File: src/rtl/bf16_pkg.sv
// Shared bfloat16 definitions: error codes, field width and the canonical NaN.
package bf16_pkg;

    localparam int BF16_WIDTH = 16;

    localparam logic [1:0] ERR_NONE = 2'b00;
    localparam logic [1:0] ERR_OVF  = 2'b01;
    localparam logic [1:0] ERR_UNF  = 2'b10;
    localparam logic [1:0] ERR_NAN  = 2'b11;

    localparam logic [BF16_WIDTH-1:0] BF16_QNAN = 16'h7FC0;

endpackage

File: src/rtl/iv_fp_mul.sv
// Combinational bfloat16 multiplier. Subnormal inputs are treated as zero,
// rounding is round-to-nearest-even, overflow gives signed infinity and
// underflow gives signed zero. A NaN operand gives the canonical NaN; the
// invalid product inf x 0 gives the canonical NaN with its sign bit set.
module iv_fp_mul
    import bf16_pkg::*;
(
    input  logic [BF16_WIDTH-1:0] a,
    input  logic [BF16_WIDTH-1:0] b,
    output logic [BF16_WIDTH-1:0] out,
    output logic [1:0]            error
);

    logic               sign;
    logic [7:0]         ea;
    logic [7:0]         eb;
    logic               a_nan, b_nan, a_inf, b_inf, a_zero, b_zero;
    logic [15:0]        prod;
    logic [6:0]         frac;
    logic               guard;
    logic               sticky;
    logic               rnd;
    logic [8:0]         sig_r;
    logic signed [10:0] exp_base;
    logic signed [10:0] exp_norm;
    logic signed [10:0] exp_fin;

    // Classify operands, multiply significands, normalise, round, then pick the result class.
    always_comb begin
        sign   = a[15] ^ b[15];
        ea     = a[14:7];
        eb     = b[14:7];
        a_nan  = (ea == 8'hFF) && (a[6:0] != 7'd0);
        b_nan  = (eb == 8'hFF) && (b[6:0] != 7'd0);
        a_inf  = (ea == 8'hFF) && (a[6:0] == 7'd0);
        b_inf  = (eb == 8'hFF) && (b[6:0] == 7'd0);
        a_zero = (ea == 8'h00);
        b_zero = (eb == 8'h00);

        prod     = 16'({1'b1, a[6:0]}) * 16'({1'b1, b[6:0]});
        exp_base = 11'(ea) + 11'(eb) - 11'sd127;

        // Significand product lies in [1,4); a set top bit means it is already >= 2.
        if (prod[15]) begin
            frac     = prod[14:8];
            guard    = prod[7];
            sticky   = |prod[6:0];
            exp_norm = exp_base + 11'sd1;
        end else begin
            frac     = prod[13:7];
            guard    = prod[6];
            sticky   = |prod[5:0];
            exp_norm = exp_base;
        end

        rnd   = guard & (sticky | frac[0]);
        sig_r = {2'b01, frac} + {8'd0, rnd};
        // A rounding carry leaves the fraction at zero and bumps the exponent.
        exp_fin = sig_r[8] ? exp_norm + 11'sd1 : exp_norm;

        out   = {sign, exp_fin[7:0], sig_r[6:0]};
        error = ERR_NONE;
        if (a_nan || b_nan) begin
            out   = BF16_QNAN;
            error = ERR_NAN;
        end else if ((a_inf && b_zero) || (b_inf && a_zero)) begin
            out   = BF16_QNAN | 16'h8000;
            error = ERR_NAN;
        end else if (a_inf || b_inf) begin
            out = {sign, 8'hFF, 7'd0};
        end else if (a_zero || b_zero) begin
            out = {sign, 15'd0};
        end else if (exp_fin >= 11'sd255) begin
            out   = {sign, 8'hFF, 7'd0};
            error = ERR_OVF;
        end else if (exp_fin <= 11'sd0) begin
            out   = {sign, 15'd0};
            error = ERR_UNF;
        end
    end

endmodule

File: src/rtl/rr_arbiter.sv
// Stateless round-robin picker: first requester after ptr, wrapping to 0.
module rr_arbiter #(
    parameter int NUM_REQ  = 4,
    parameter int ID_WIDTH = 2
) (
    input  logic [NUM_REQ-1:0]  req,
    input  logic [ID_WIDTH-1:0] ptr,
    output logic [NUM_REQ-1:0]  grant,
    output logic [ID_WIDTH-1:0] grant_idx,
    output logic                grant_any
);

    int idx;

    // Scan offsets from farthest to nearest so the nearest active requester wins.
    always_comb begin
        grant     = '0;
        grant_idx = '0;
        grant_any = 1'b0;
        idx       = 0;
        for (int k = NUM_REQ; k >= 1; k--) begin
            idx = int'(ptr) + k;
            if (idx >= NUM_REQ) idx = idx - NUM_REQ;
            if (req[idx]) begin
                grant      = '0;
                grant[idx] = 1'b1;
                grant_idx  = ID_WIDTH'(idx);
                grant_any  = 1'b1;
            end
        end
    end

endmodule

File: src/rtl/bf16_mul_arbiter.sv
// Shares one bfloat16 multiplier among NUM_REQ requesters through a
// round-robin grant and a two-stage pipeline (S1 operands, S2 result).
// Handshake: a transfer happens on an edge where valid and ready are both
// high; senders hold valid and payload until then, and rsp_* hold while
// rsp_valid is high and rsp_ready is low.
module bf16_mul_arbiter
    import bf16_pkg::*;
#(
    parameter int NUM_REQ    = 4,
    parameter int ID_WIDTH   = 2,
    parameter int DATA_WIDTH = 16,
    parameter int CNT_WIDTH  = 16
) (
    input  logic                          clk,
    input  logic                          rst_n,
    input  logic [NUM_REQ-1:0]            req_valid,
    output logic [NUM_REQ-1:0]            req_ready,
    input  logic [NUM_REQ*DATA_WIDTH-1:0] req_a,
    input  logic [NUM_REQ*DATA_WIDTH-1:0] req_b,
    output logic                          rsp_valid,
    input  logic                          rsp_ready,
    output logic [DATA_WIDTH-1:0]         rsp_data,
    output logic [1:0]                    rsp_err,
    output logic [ID_WIDTH-1:0]           rsp_id,
    input  logic                          cnt_clr,
    output logic [CNT_WIDTH-1:0]          ovf_cnt,
    output logic [CNT_WIDTH-1:0]          unf_cnt,
    output logic [CNT_WIDTH-1:0]          nan_cnt
);

    logic                  s1_valid;
    logic [DATA_WIDTH-1:0] s1_a;
    logic [DATA_WIDTH-1:0] s1_b;
    logic [ID_WIDTH-1:0]   s1_id;
    logic                  s2_valid;
    logic [DATA_WIDTH-1:0] s2_data;
    logic [1:0]            s2_err;
    logic [ID_WIDTH-1:0]   s2_id;
    logic [ID_WIDTH-1:0]   ptr;

    logic                  s1_adv;
    logic                  s2_adv;
    logic [NUM_REQ-1:0]    grant;
    logic [ID_WIDTH-1:0]   grant_idx;
    logic                  grant_any;
    logic                  take;
    logic                  count_en;
    logic [DATA_WIDTH-1:0] mul_out;
    logic [1:0]            mul_err;

    assign s2_adv = ~s2_valid | rsp_ready;
    assign s1_adv = ~s1_valid | s2_adv;

    rr_arbiter #(
        .NUM_REQ  (NUM_REQ),
        .ID_WIDTH (ID_WIDTH)
    ) u_arb (
        .req       (req_valid),
        .ptr       (ptr),
        .grant     (grant),
        .grant_idx (grant_idx),
        .grant_any (grant_any)
    );

    // Grant only goes to an asserted valid, so a visible grant is a transfer.
    assign req_ready = grant & {NUM_REQ{s1_adv}};
    assign take      = grant_any & s1_adv;
    assign count_en  = s1_valid & s2_adv;

    iv_fp_mul u_mul (
        .a     (s1_a),
        .b     (s1_b),
        .out   (mul_out),
        .error (mul_err)
    );

    // S1: capture the granted operands; empties when it advances without a new grant.
    always_ff @(posedge clk or negedge rst_n) begin
        if (!rst_n) begin
            s1_valid <= 1'b0;
            s1_a     <= '0;
            s1_b     <= '0;
            s1_id    <= '0;
            ptr      <= ID_WIDTH'(NUM_REQ - 1);
        end else begin
            if (s1_adv) s1_valid <= take;
            if (take) begin
                s1_a  <= req_a[grant_idx*DATA_WIDTH +: DATA_WIDTH];
                s1_b  <= req_b[grant_idx*DATA_WIDTH +: DATA_WIDTH];
                s1_id <= grant_idx;
                ptr   <= grant_idx;
            end
        end
    end

    // S2: register the multiplier result; holds while the consumer stalls.
    always_ff @(posedge clk or negedge rst_n) begin
        if (!rst_n) begin
            s2_valid <= 1'b0;
            s2_data  <= '0;
            s2_err   <= ERR_NONE;
            s2_id    <= '0;
        end else if (s2_adv) begin
            s2_valid <= s1_valid;
            if (s1_valid) begin
                s2_data <= mul_out;
                s2_err  <= mul_err;
                s2_id   <= s1_id;
            end
        end
    end

    // Saturating error counters; a clear overrides a same-cycle increment.
    always_ff @(posedge clk or negedge rst_n) begin
        if (!rst_n) begin
            ovf_cnt <= '0;
            unf_cnt <= '0;
            nan_cnt <= '0;
        end else if (cnt_clr) begin
            ovf_cnt <= '0;
            unf_cnt <= '0;
            nan_cnt <= '0;
        end else if (count_en) begin
            if (mul_err == ERR_OVF && ovf_cnt != {CNT_WIDTH{1'b1}}) ovf_cnt <= ovf_cnt + 1'b1;
            if (mul_err == ERR_UNF && unf_cnt != {CNT_WIDTH{1'b1}}) unf_cnt <= unf_cnt + 1'b1;
            if (mul_err == ERR_NAN && nan_cnt != {CNT_WIDTH{1'b1}}) nan_cnt <= nan_cnt + 1'b1;
        end
    end

    assign rsp_valid = s2_valid;
    assign rsp_data  = s2_data;
    assign rsp_err   = s2_err;
    assign rsp_id    = s2_id;

endmodule

File: config.mk
export PLATFORM = asap7
export DESIGN_NAME = bf16_mul_arbiter
export DESIGN_NICKNAME = d
export VERILOG_FILES = /design/src/rtl/bf16_pkg.sv /design/src/rtl/iv_fp_mul.sv /design/src/rtl/rr_arbiter.sv /design/src/rtl/bf16_mul_arbiter.sv
export SDC_FILE = /design/constraint.sdc
export NUM_CORES = 1
export LEC_CHECK = 0
export BUFFER_PORTS_ARGS = -buffer_cell BUFx2_ASAP7_75t_R
export CAP_MARGIN = 20
export CORE_ASPECT_RATIO = 0.75
export CORE_MARGIN = 0.5
export CORE_UTILIZATION = 34
export CORNER = BC
export DETAILED_ROUTE_END_ITERATION = 7
export SLEW_MARGIN = 20
export SYNTH_ARGS = -nofsm -noshare
export SYNTH_HDL_FRONTEND = slang
export SYNTH_HIERARCHICAL = 1
export SYNTH_MINIMUM_KEEP_SIZE = 0
export SYNTH_SLANG_ARGS = --single-unit
File: constraint.sdc
# times in ps, capacitances in fF
create_clock -name clk -period 1130 [get_ports clk]
set_input_delay 56.5 -clock clk [delete_from_list [all_inputs] [get_ports clk]]
set_output_delay 56.5 -clock clk [all_outputs]
set_load 5 [all_outputs]
File: asap7_excerpts/config.mk
# From asap7/config.mk (excerpt)
# The design's config.mk overrides what is set with ?=.
export DONT_USE_CELLS          = *x1p*_ASAP7* *xp*_ASAP7*
export DONT_USE_CELLS          += SDF* ICG*
export PLACE_DENSITY ?= 0.60
export MIN_ROUTING_LAYER       ?= M2
export MIN_CLK_ROUTING_LAYER   ?= M4
export MAX_ROUTING_LAYER       ?= M7
File: asap7_excerpts/tech.lef
# From asap7/lef/asap7_tech_1x_201209.lef (excerpt)
LAYER M1
  TYPE ROUTING ;
  DIRECTION VERTICAL ;
  PITCH 0.036 ;
  WIDTH 0.018 ;
END M1
LAYER M2
  TYPE ROUTING ;
  DIRECTION HORIZONTAL ;
  WIDTH 0.018 ;
  PITCH 0.045 0.036 ;
END M2
LAYER M3
  TYPE ROUTING ;
  DIRECTION VERTICAL ;
  PITCH 0.036 ;
  WIDTH 0.018 ;
END M3
LAYER M4
  TYPE ROUTING ;
  DIRECTION HORIZONTAL ;
  PITCH 0.048 ;
  WIDTH 0.024 ;
END M4
LAYER M5
  TYPE ROUTING ;
  DIRECTION VERTICAL ;
  PITCH 0.048 ;
  WIDTH 0.024 ;
END M5
LAYER M6
  TYPE ROUTING ;
  DIRECTION HORIZONTAL ;
  PITCH 0.064 ;
  WIDTH 0.032 ;
END M6
LAYER M7
  TYPE ROUTING ;
  DIRECTION VERTICAL ;
  PITCH 0.064 ;
  WIDTH 0.032 ;
  TYPE ROUTING ;
  DIRECTION VERTICAL ;
END M7
# From asap7/lef/asap7sc7p5t_28_R_1x_220121a.lef (excerpt)
SITE asap7sc7p5t
  CLASS CORE ;
  SIZE 0.054 BY 0.270 ;
END asap7sc7p5t
File: asap7_excerpts/setRC.tcl
# From asap7/setRC.tcl (excerpt)
# kohm/um and fF/um, for estimates until the routed wires are extracted.
set_layer_rc -layer M2 -resistance 4.62311E-02 -capacitance 1.84542E-01
set_layer_rc -layer M3 -resistance 3.63251E-02 -capacitance 1.53955E-01
set_layer_rc -layer M4 -resistance 2.03083E-02 -capacitance 1.89434E-01
set_layer_rc -layer M5 -resistance 1.93005E-02 -capacitance 1.71593E-01
set_layer_rc -layer M6 -resistance 1.18619E-02 -capacitance 1.76146E-01
set_layer_rc -layer M7 -resistance 1.25311E-02 -capacitance 1.47030E-01
set_wire_rc -signal -resistance 3.23151E-02 -capacitance 1.73323E-01
set_wire_rc -clock -resistance 5.13971E-02 -capacitance 1.44549E-01
File: asap7_excerpts/cells.lib
/* An excerpt, not the whole library; the values are those that the flow read. Cells: for some kinds
   of gate, the type with the most instances after synthesis of run 1. Some cells of the worst setup
   path after layout of run 1 are included. Delay tables are given for some arcs of that path. Of an
   arc's conditions, only those that set its delay on the path are kept. Further tables are
   examples, with their first few index points only. Units and nominal conditions, the same in each
   file, are given once. Other cells, attributes and tables are omitted. */
/* asap7/lib/NLDM/asap7sc7p5t_AO_RVT_FF_nldm_211120.lib.gz */
library (asap7sc7p5t_AO_RVT_FF_nldm_211120) {
  delay_model : table_lookup;
  capacitive_load_unit (1,ff);
  leakage_power_unit : "1pW";
  time_unit : "1ps";
  voltage_unit : "1V";
  input_threshold_pct_fall : 50;
  input_threshold_pct_rise : 50;
  nom_temperature : 0;
  nom_voltage : 0.77;
  output_threshold_pct_fall : 50;
  output_threshold_pct_rise : 50;
  slew_lower_threshold_pct_fall : 10;
  slew_lower_threshold_pct_rise : 10;
  slew_upper_threshold_pct_fall : 90;
  slew_upper_threshold_pct_rise : 90;
  operating_conditions (PVT_0P77V_0C) {
    process : 1;
    temperature : 0;
    voltage : 0.77;
  }
  power_lut_template (power_template_7x7_x1) {
    variable_1 : input_transition_time;
    variable_2 : total_output_net_capacitance;
  }
  cell (AO21x1_ASAP7_75t_R) {
    area : 0.08748;
    leakage_power () {
      value : 82.0151;
    }
    pin (Y) {
      direction : output;
      function : "(A1 * A2) + (B)";
      internal_power () {
        related_pin : "B";
        when : "(!A1 * !A2)";
        rise_power (power_template_7x7_x1) {
          index_1 ("5, 10");
          index_2 ("0.72, 1.44, 2.88");
          values ( \
            "0.124563, 0.130423, 0.135505", \
            "0.118582, 0.123404, 0.128664" \
          );
        }
      }
    }
    pin (A1) {
      direction : input;
      capacitance : 0.620008;
      rise_capacitance : 0.620008;
      fall_capacitance : 0.611597;
    }
    pin (A2) {
      direction : input;
      capacitance : 0.634173;
      rise_capacitance : 0.634173;
      fall_capacitance : 0.634001;
    }
    pin (B) {
      direction : input;
      capacitance : 0.634463;
      rise_capacitance : 0.626818;
      fall_capacitance : 0.634463;
    }
  }
}
/* asap7/lib/NLDM/asap7sc7p5t_INVBUF_RVT_FF_nldm_220122.lib.gz */
library (asap7sc7p5t_INVBUF_RVT_FF_nldm_211120) {
  cell (INVx1_ASAP7_75t_R) {
    area : 0.04374;
    leakage_power () {
      value : 32.6162;
    }
    pin (Y) {
      direction : output;
      function : "!A";
    }
    pin (A) {
      direction : input;
      capacitance : 0.683716;
      rise_capacitance : 0.683678;
      fall_capacitance : 0.683716;
    }
  }
}
/* asap7/lib/NLDM/asap7sc7p5t_SIMPLE_RVT_FF_nldm_211120.lib.gz */
library (asap7sc7p5t_SIMPLE_RVT_FF_nldm_250407) {
  lu_table_template (delay_template_7x7) {
    variable_1 : input_net_transition;
    variable_2 : total_output_net_capacitance;
  }
  cell (AND2x2_ASAP7_75t_R) {
    area : 0.08748;
    cell_leakage_power : 91.3895;
    leakage_power () {
      value : 91.3895;
    }
    pin (Y) {
      direction : output;
      function : "(A * B)";
    }
    pin (A) {
      direction : input;
      capacitance : 0.565527;
      rise_capacitance : 0.565527;
      fall_capacitance : 0.554236;
    }
    pin (B) {
      direction : input;
      capacitance : 0.577011;
      rise_capacitance : 0.576139;
      fall_capacitance : 0.577011;
    }
  }
  cell (FAx1_ASAP7_75t_R) {
    area : 0.20412;
    pin (CON) {
      direction : output;
      function : "(!A * !B) + (!A * !CI) + (!B * !CI)";
    }
    pin (SN) {
      direction : output;
      function : "(A * B * !CI) + (A * !B * CI) + (!A * B * CI) + (!A * !B * !CI)";
      timing () {
        related_pin : "CON";
        timing_sense : negative_unate;
        timing_type : combinational_fall;
        when : "(A * B * !CI)";
        cell_fall (delay_template_7x7) {
          index_1 ("5, 10, 20, 40, 80, 160, 320");
          index_2 ("0.72, 1.44, 2.88, 5.76, 11.52, 23.04, 46.08");
          values ( \
            "7.15194, 9.48993, 14.0492, 23.0792, 41.0455, 76.9459, 148.735", \
            "8.70379, 11.0591, 15.6481, 24.691, 42.6825, 78.641, 150.401", \
            "10.9948, 13.9784, 18.8342, 27.9217, 45.9407, 81.909, 153.672", \
            "13.8285, 17.8343, 24.2401, 34.3816, 52.4539, 88.3954, 160.232", \
            "17.2182, 22.5335, 31.1232, 44.5893, 65.3944, 101.455, 173.248", \
            "21.0474, 28.0809, 39.5553, 57.6479, 85.2604, 127.301, 199.539", \
            "24.6668, 33.987, 49.1395, 73.3389, 110.231, 166.331, 251.124" \
          );
        }
      }
    }
    pin (A) {
      direction : input;
      capacitance : 2.04328;
      rise_capacitance : 2.04328;
      fall_capacitance : 2.0414;
    }
    pin (B) {
      direction : input;
      capacitance : 2.24198;
      rise_capacitance : 2.23871;
      fall_capacitance : 2.24198;
    }
    pin (CI) {
      direction : input;
      capacitance : 1.65129;
      rise_capacitance : 1.64904;
      fall_capacitance : 1.65129;
    }
  }
  cell (XNOR2x2_ASAP7_75t_R) {
    area : 0.16038;
    pin (Y) {
      direction : output;
      function : "(A * B) + (!A * !B)";
      timing () {
        related_pin : "B";
        timing_sense : negative_unate;
        timing_type : combinational;
        when : "!A";
        cell_fall (delay_template_7x7) {
          index_1 ("5, 10, 20, 40, 80, 160, 320");
          index_2 ("1.44, 2.88, 5.76, 11.52, 23.04, 46.08, 92.16");
          values ( \
            "24.56, 27.1547, 31.4057, 38.8004, 52.5193, 79.3931, 132.907", \
            "25.7601, 28.3497, 32.6001, 39.9901, 53.7281, 80.5736, 134.113", \
            "27.6704, 30.2613, 34.5213, 41.9206, 55.6373, 82.525, 136.033", \
            "30.3133, 32.8804, 37.1038, 44.4967, 58.2212, 85.0833, 138.608", \
            "34.0129, 36.5606, 40.8017, 48.1692, 61.8567, 88.7215, 142.259", \
            "38.8308, 41.4018, 45.6585, 53.0398, 66.7461, 93.5975, 147.034", \
            "44.7823, 47.3656, 51.6344, 59.0338, 72.7726, 99.6366, 153.142" \
          );
        }
      }
    }
    pin (A) {
      direction : input;
      capacitance : 1.08224;
      rise_capacitance : 1.07583;
      fall_capacitance : 1.08224;
    }
    pin (B) {
      direction : input;
      capacitance : 1.01434;
      rise_capacitance : 1.01434;
      fall_capacitance : 0.918217;
    }
  }
}
/* asap7/lib/NLDM/asap7sc7p5t_SEQ_RVT_FF_nldm_220123.lib */
library (asap7sc7p5t_SEQ_RVT_FF_nldm_220123) {
  power_lut_template (passive_power_template_7x1) {
    variable_1 : input_transition_time;
  }
  cell (DFFASRHQNx1_ASAP7_75t_R) {
    area : 0.37908;
    leakage_power () {
      value : 190.671;
    }
    pin (QN) {
      direction : output;
      function : "IQN";
    }
    pin (CLK) {
      direction : input;
      capacitance : 0.503152;
      rise_capacitance : 0.503152;
      fall_capacitance : 0.502958;
      internal_power () {
        when : "(!D * !RESETN * !SETN * !QN)";
        rise_power (passive_power_template_7x1) {
          index_1 ("5, 10, 20");
          values ( \
            "0.3345, 0.32966, 0.324972" \
          );
        }
      }
    }
    pin (D) {
      direction : input;
      capacitance : 0.623429;
      rise_capacitance : 0.623429;
      fall_capacitance : 0.620511;
    }
    pin (RESETN) {
      direction : input;
      capacitance : 0.802909;
      rise_capacitance : 0.802909;
      fall_capacitance : 0.800303;
    }
    pin (SETN) {
      direction : input;
      capacitance : 1.16446;
      rise_capacitance : 1.16211;
      fall_capacitance : 1.16446;
    }
    ff (IQN,IQNN) {
      clear : "!SETN";
      clocked_on : "CLK";
      next_state : "!D";
      preset : "!RESETN";
    }
  }
}
The excerpt's cells in the synthesized netlist of run 1:

Cells by type
* INVx1: number 242, area 10.585 um2
* AO21x1: number 127, area 11.110 um2
* AND2x2: number 114, area 9.973 um2
* DFFASRHQNx1: number 106, area 40.182 um2
* XNOR2x2: number 70, area 11.227 um2
* FAx1: number 38, area 7.757 um2
* types not in the excerpt (46): number 629, area 68.555 um2
* all cells: number 1326, area 159.389 um2

Slew, load and delay along the final worst setup path of run 1:

Extracted parasitics: loads include the wires, and delays are computed at the effective capacitance, not at the whole load.

* path type: register -> register
* launch clock arrival: 45.3 ps

Arc by arc
* DFFASRHQNx1: arc CLK->QN, edges rise->fall, input wire delay 0.0 ps, input transition 15.5 ps, load 1.97 fF, arc delay 45.8 ps
* INVx1: arc A->Y, edges fall->rise, input wire delay 0.1 ps, input transition 22.5 ps, load 15.92 fF, arc delay 49.8 ps
* AND2x2: arc B->Y, edges rise->rise, input wire delay 3.1 ps, input transition 102.3 ps, load 1.77 fF, arc delay 28.9 ps
* FAx1: arc CI->SN, edges rise->rise, input wire delay 0.1 ps, input transition 11.7 ps, load 1.75 fF, arc delay 39.7 ps
* FAx1: arc CI->SN, edges rise->fall, input wire delay 0.1 ps, input transition 47.3 ps, load 2.48 fF, arc delay 60.4 ps
* FAx1: arc B->CON, edges fall->rise, input wire delay 0.3 ps, input transition 53.8 ps, load 2.52 fF, arc delay 38.4 ps
* FAx1: arc CON->SN, edges rise->fall, input wire delay 0.0 ps, input transition 50.4 ps, load 0.94 fF, arc delay 16.0 ps
* INVx1: arc A->Y, edges fall->rise, input wire delay 0.1 ps, input transition 25.9 ps, load 1.71 fF, arc delay 13.6 ps
* FAx1: arc CI->SN, edges rise->fall, input wire delay 0.1 ps, input transition 16.9 ps, load 7.50 fF, arc delay 112.5 ps
* XNOR2x1: arc A->Y, edges fall->fall, input wire delay 0.7 ps, input transition 149.0 ps, load 1.86 fF, arc delay 35.6 ps
* AO221x1: arc C->Y, edges fall->fall, input wire delay 0.1 ps, input transition 29.5 ps, load 1.57 fF, arc delay 29.1 ps
* AOI22x1: arc B2->Y, edges fall->rise, input wire delay 0.2 ps, input transition 14.4 ps, load 3.25 fF, arc delay 17.5 ps
* [... 2 more ...]
* AO21x1: arc A2->Y, edges rise->rise, input wire delay 0.2 ps, input transition 16.2 ps, load 17.75 fF, arc delay 59.2 ps
* AND4x2: arc C->Y, edges rise->rise, input wire delay 2.3 ps, input transition 113.7 ps, load 3.25 fF, arc delay 41.7 ps
* AND2x2: arc B->Y, edges rise->rise, input wire delay 0.3 ps, input transition 20.2 ps, load 1.17 fF, arc delay 18.2 ps
* XNOR2x2: arc B->Y, edges rise->fall, input wire delay 0.1 ps, input transition 9.6 ps, load 5.95 fF, arc delay 32.4 ps
* XNOR2x1: arc B->Y, edges fall->fall, input wire delay 0.5 ps, input transition 22.2 ps, load 2.45 fF, arc delay 21.8 ps
* AO31x2: arc A3->Y, edges fall->fall, input wire delay 0.3 ps, input transition 17.8 ps, load 4.52 fF, arc delay 22.1 ps
* AO21x2: arc A2->Y, edges fall->fall, input wire delay 0.3 ps, input transition 15.6 ps, load 5.30 fF, arc delay 25.3 ps
* AO21x1: arc A1->Y, edges fall->fall, input wire delay 0.7 ps, input transition 18.5 ps, load 2.94 fF, arc delay 24.2 ps
* OR4x1: arc B->Y, edges fall->fall, input wire delay 0.3 ps, input transition 18.3 ps, load 3.83 fF, arc delay 36.3 ps
* AO21x1: arc B->Y, edges fall->fall, input wire delay 0.7 ps, input transition 27.2 ps, load 16.65 fF, arc delay 54.4 ps
* OR4x1: arc C->Y, edges fall->fall, input wire delay 3.6 ps, input transition 92.8 ps, load 1.95 fF, arc delay 41.4 ps
* AOI211x1: arc A2->Y, edges fall->rise, input wire delay 0.1 ps, input transition 17.9 ps, load 0.86 fF, arc delay 12.0 ps

* data arrival time: 976.3 ps
* required time: 1159.5 ps
* setup slack: 183.2 ps

==> results of run 1 <==
[logic make-up after synthesis]
group                    share of synthesized area (%)
AO/OA/AOI/OAI                                     24.0
adder cells (fa/ha/maj)                           5.69
flip-flops                                        25.2
other                                           0.0274
XOR/XNOR                                          9.63
buffers and inverters                             10.3
AND/OR/NAND/NOR                                   25.1
[per-stage QoR]
stage	hold WS, ps	worst slack (ps)	instance area, um2	cells	utilization [%]
after floorplan	30.7	304	164	1431	-
after global placement	38.5	201	178	1711	38.2
after detailed placement	38.9	190	178	1712	38.3
after CTS	28.0	185	180	1728	38.8
after global routing	29.7	142	180	1728	38.8
final	30.9	183	180	1728	38.8
[synthesized netlist by cell type (8+ instances only)]
cell	n	area [um2]
NAND2x1	72	6.30
MAJx2	10	1.31
DFFASRHQNx1	106	40.2
NOR3x1	10	1.60
BUFx2	51	3.72
AOI21x1	17	1.98
OR2x2	21	1.84
AO21x1	127	11.1
OR4x1	28	2.86
OA21x2	62	6.33
BUFx3	10	0.875
AND3x1	27	2.36
INVx1	242	10.6
XNOR2x2	70	11.2
AND2x2	114	9.97
NOR2x1	81	7.09
OAI21x1	29	3.38
OR3x1	20	1.75
OA211x2	49	5.72
AND4x1	10	1.02
AOI211x1	8	1.40
XOR2x2	17	2.73
FAx1	38	7.76
[layout by cell type, fill, tap and decap left out, types with 9 or more instances in the layout]
master / count
BUFx2: 208
OA211x2: 49
MAJx2: 10
FAx1: 38
XOR2x2: 17
BUFx8: 9
OR2x2: 21
INVx1: 242
NOR2x1: 81
OR4x1: 28
OA21x2: 62
AND2x2: 114
XNOR2x2: 70
DFFASRHQNx1: 106
AOI21x1: 17
TIEHIx1: 106
OR3x1: 20
AO21x1: 127
NAND2x1: 72
OAI21x1: 29
NOR3x1: 10
AND4x1: 10
AND3x1: 27
[flip-flops by register name, indices dropped and copies added, names as in the netlist]
register	flops
ptr	2
s1_id	2
s1_b	16
nan_cnt	16
ovf_cnt	16
unf_cnt	16
s1_a	16
rsp_valid	1
rsp_err	2
rsp_id	2
s1_valid	1
rsp_data	16
[metal layers]
metal | GRT usage, % | up-vias | wire (um) | part of all wire (%)
M7 | 0 | - | 0 | 0
M6 | 0 | 0 | 0 | 0
M5 | 1.35 | 0 | 71 | 2.2
M4 | 2.84 | 94 | 291 | 9.0
M3 | 13.0 | 587 | 1360 | 42
M2 | 20.8 | 6366 | 1530 | 47
M1 | - | 4659 | - | -
[worst max-delay path, cell delays in order, from the launching register on]
cell and delay [ps]:
DFFASRHQNx1 46, INVx1 50, AND2x2 29, FAx1 40, FAx1 60, FAx1 54
INVx1 14, FAx1 112, XNOR2x1 36, AO221x1 29, AOI22x1 17, AO21x1 18
MAJx2 22, AO21x1 59, AND4x2 42, AND2x2 18, XNOR2x2 32, XNOR2x1 22
AO31x2 22, AO21x2 25, AO21x1 24, OR4x1 36, AO21x1 54, OR4x1 41
AOI211x1 12
[worst paths after layout]
kind | startpoint | end | slack, ps | depth (start not counted)
min | rsp_ready | rsp_valid | 31 | 3
min reg2reg | ptr[1] | ptr[1] | 39 | 1
min in group asynchronous | rst_n | unf_cnt[7] | 43 | 1
max in group asynchronous | rst_n | ptr[0] | 948 | 2
max reg2reg | s1_a[5] | unf_cnt[11] | 183 | 24
max | s1_a[5] | unf_cnt[11] | 183 | 24
[layout make-up]
class	instances	area [um2]
Tap cell	138	4.02
Sequential cell	106	40.2
Clock inverter	6	0.758
Clock buffer	10	1.81
Tie cell	106	4.64
Inverter	242	10.6
Fill cell	2403	284
Timing Repair Buffer	212	15.7
Multi-Input combinational cell	908	103
==> results.yml, run 1 <==
timing:
  setup_viol: 0
  rsz0062_at_grt: "false"
  worst_slew_pin_slew_ps: 191
  slew_headroom_pct: 40.2
  finalCritPeriodShare_pct: 83.8
  timing.fmax_ghz: 1.06
  hold_violations: 0
  drv_slew: 0
  min_period_ps: 947
  fin_setup_tns_ps: 0
  skew_ps: 5.84
routing:
  vias: 11706
  drt-initial-drc-count: 305
  routed_wl_um: 3250
  wire_per_inst_um: 1.88
  drcViolationCount: 0
  routed_via_density: 6.77
  ant_nets: 0
  firstDrtPassIters: 4
grt:
  grt_first_pass_wirelength_um: 5250
  overflow: 0
  grt_max_degree: 75
  grt_use_total_pct: 7.71
  grt_pass1_vias: 10708
logic_synthesis:
  yosysWarnings: 34
  ys_ff_latch: 106
  ys_seq_area_share_pct: 25.2
  synth_area_um2: 159
  ys_async_sr_fraction_pct: 100
  syn_avg_cell_area_um2: 0.120
  ys_types: 52
  syn_inst: 1326
  ys.flop_type: "DFFASRHQNx1"
clocking:
  clkTransAtPathRegs_ps: 17
  cts_tree: "built"
  insertion_delay_ps: 47
  cts_made_buffers: 9
  post_cts_resized: 0
  clock_sinks: 106
  cts_hold_buffers: 0
  cts_buffer_depth: 2
  htree_num_levels: 3
  cts_setup_buffers: 0
  ctsRootBufferMaster: "BUFx8"
critical_path:
  worstSetupEndpointType: "flop"
  arrival_ps: 976
  crit_fanout: 18
  crit_type: "reg -> reg"
  crit_required_ps: 1160
  start_kind: "flop"
final_layout:
  n_antenna_cell: 0
  finalNetCount: 1759
  syn_to_final_growth_pct: 13.2
  drive_gt1_share_pct: 39.2
place:
  dp_hpwl_um: 2600
  gp_congestion: 0.567
  io_buffers: 208
die:
  dieHeight_um: 19.8
  core_area_um2: 465
  fp.dieW_um: 26.0
  start_util_pct: 34.3
  rows: 69
  ios: 209
  die_area_um2: 514
flow_run:
  maxCapViolCount: 0
run_status:
  outcome: "finished, final reports clean"
hold_path:
  min_path_type: "in -> reg"
Power of run 1 is left out: the tool's default activity adds up to more than one toggle a clock period on the data nets, which glitch-free logic cannot reach.
==> run 2, diff against run 1 <==
==> constraint.sdc (replaced) <==
# times in ps, capacitances in fF
create_clock -name clk -period 760 [get_ports clk]
set_input_delay 38 -clock clk [delete_from_list [all_inputs] [get_ports clk]]
set_output_delay 38 -clock clk [all_outputs]
set_load 5 [all_outputs]
==> results.yml, run 2 (synthesized netlist as in run 1, its figures left out) <==
run_status:
  outcome: "finished with violations"
  violations: "negative setup slack"
die:
  die_area_um2: 514
  ios: 209
  dieHeight_um: 19.8
  fp.dieW_um: 26.0
  rows: 69
  core_area_um2: 465
  start_util_pct: 34.3
timing:
  timing.fmax_ghz: 1.32
  drv_slew: 0
  min_period_ps: 760
  setup_viol: 2
  hold_violations: 0
  finalCritPeriodShare_pct: 100
  worst_slew_pin_slew_ps: 186
  slew_headroom_pct: 41.8
  fin_setup_tns_ps: -0.326
  whs_ps: 4.16
  setup_slack_ps: -0.293
  rsz0062_at_grt: "true"
  skew_ps: 4.53
grt:
  grt_max_degree: 107
  grt_pass1_vias: 11432
  overflow: 0
  grt_first_pass_wirelength_um: 5450
  grt_use_total_pct: 7.99
routing:
  wire_per_inst_um: 1.83
  routed_via_density: 6.66
  vias: 12307
  ant_nets: 0
  drcViolationCount: 0
  drt-initial-drc-count: 248
  routed_wl_um: 3380
  firstDrtPassIters: 4
clocking:
  cts_tree: "built"
  ctsRootBufferMaster: "BUFx8"
  cts_made_buffers: 9
  cts_hold_buffers: 0
  insertion_delay_ps: 46
  clock_sinks: 106
  clkTransAtPathRegs_ps: 16
  htree_num_levels: 3
  cts_buffer_depth: 2
flow_run:
  maxCapViolCount: 0
critical_path:
  start_kind: "flop"
  arrival_ps: 791
  max_stage_delay_ps: 47
  crit_type: "reg -> reg"
  worstSetupEndpointType: "flop"
  path_delay_family: "simple AND/OR/NAND/NOR gates"
  crit_required_ps: 791
  cp_slowest_cell: "DFFASRHQNx1"
  path_buf_inv: 4
  crit_fanout: 7
  crit_top_cell: "FAx1"
final_layout:
  final_common_cell: "INVx1"
  final_cell_mix: "INVx1, BUFx2, AO21x1"
  n_antenna_cell: 0
  n_fill_cell: 2334
  finalNetCount: 1878
  syn_to_final_growth_pct: 20.8
  drive_gt1_share_pct: 44.3
  finish.utilization_pct: 41.4
place:
  io_buffers: 208
  dp_slack_ps: -30.4
  gp_congestion: 0.560
  dp_hpwl_um: 2710
hold_path:
  min_path_type: "in -> async"
-- run 2: cell types whose count changed in the layout (fill, tap and decap cells not counted), moves of 2 or more --
cell / before / now
AO21x2: 3 / 5
INVx1: 242 / 237
NOR2x1: 81 / 79
INVx2: 0 / 5
NOR2x2: 0 / 2
AND2x2: 114 / 110
AND2x4: 4 / 8
BUFx3: 3 / 109
BUFx6f: 0 / 13
AO21x1: 127 / 125
-- run 2: worst paths after layout --
kind | start | to | slack [ps] | cells past startpoint
worst min-delay path | rst_n | unf_cnt[12] | 4 | 2
min in group clk | rsp_ready | rsp_valid | 14 | 3
worst max register to register | s1_a[0] | ovf_cnt[2] | -0.3 | 32
max in group asynchronous | rst_n | ptr[0] | 640 | 3
worst min register to register | ptr[0] | ptr[0] | 39 | 1
worst max-delay path | s1_a[0] | ovf_cnt[2] | -0.3 | 32
-- run 2: final cells by class --
type                    count  area, um2  share of cell area, %
inverters                 242       10.7                   5.54
flip-flops and latches    106       40.2                   20.9
multi-input cells         908        104                   53.8
repair buffers            331       26.9                   14.0
clock buffers              10       1.81                  0.939
well taps                 138       4.02                   2.09
clock inverters             6      0.773                  0.401
tie cells                 106       4.64                   2.41
-- run 2: timing repair --
action / 4_1_cts / 5_1_grt
setup buffers: 13 / 7
cloned: 0 / 0
pin swaps: 33 / 32
setup endpoints to repair: 48 / 48
resized for setup: 11 / 9
-- run 2: metal layers --
metal | wire [um] | share of wire (%) | GRT usage (%)
M4 | 280 | 8.3 | 2.30
M7 | 0 | 0 | 0
M5 | 65 | 1.9 | 1.28
M6 | 0 | 0 | 0
M2 | 1580 | 47 | 21.6
M3 | 1460 | 43 | 14.1
-- run 2: metrics by stage --
stage                     area [um2]  instances
after floorplan                  164       1431
after global placement           187       1809
after detailed placement         187       1810
after CTS                        191       1839
after global routing             193       1847
final                            193       1847
Power of run 2 is left out for the same reason.
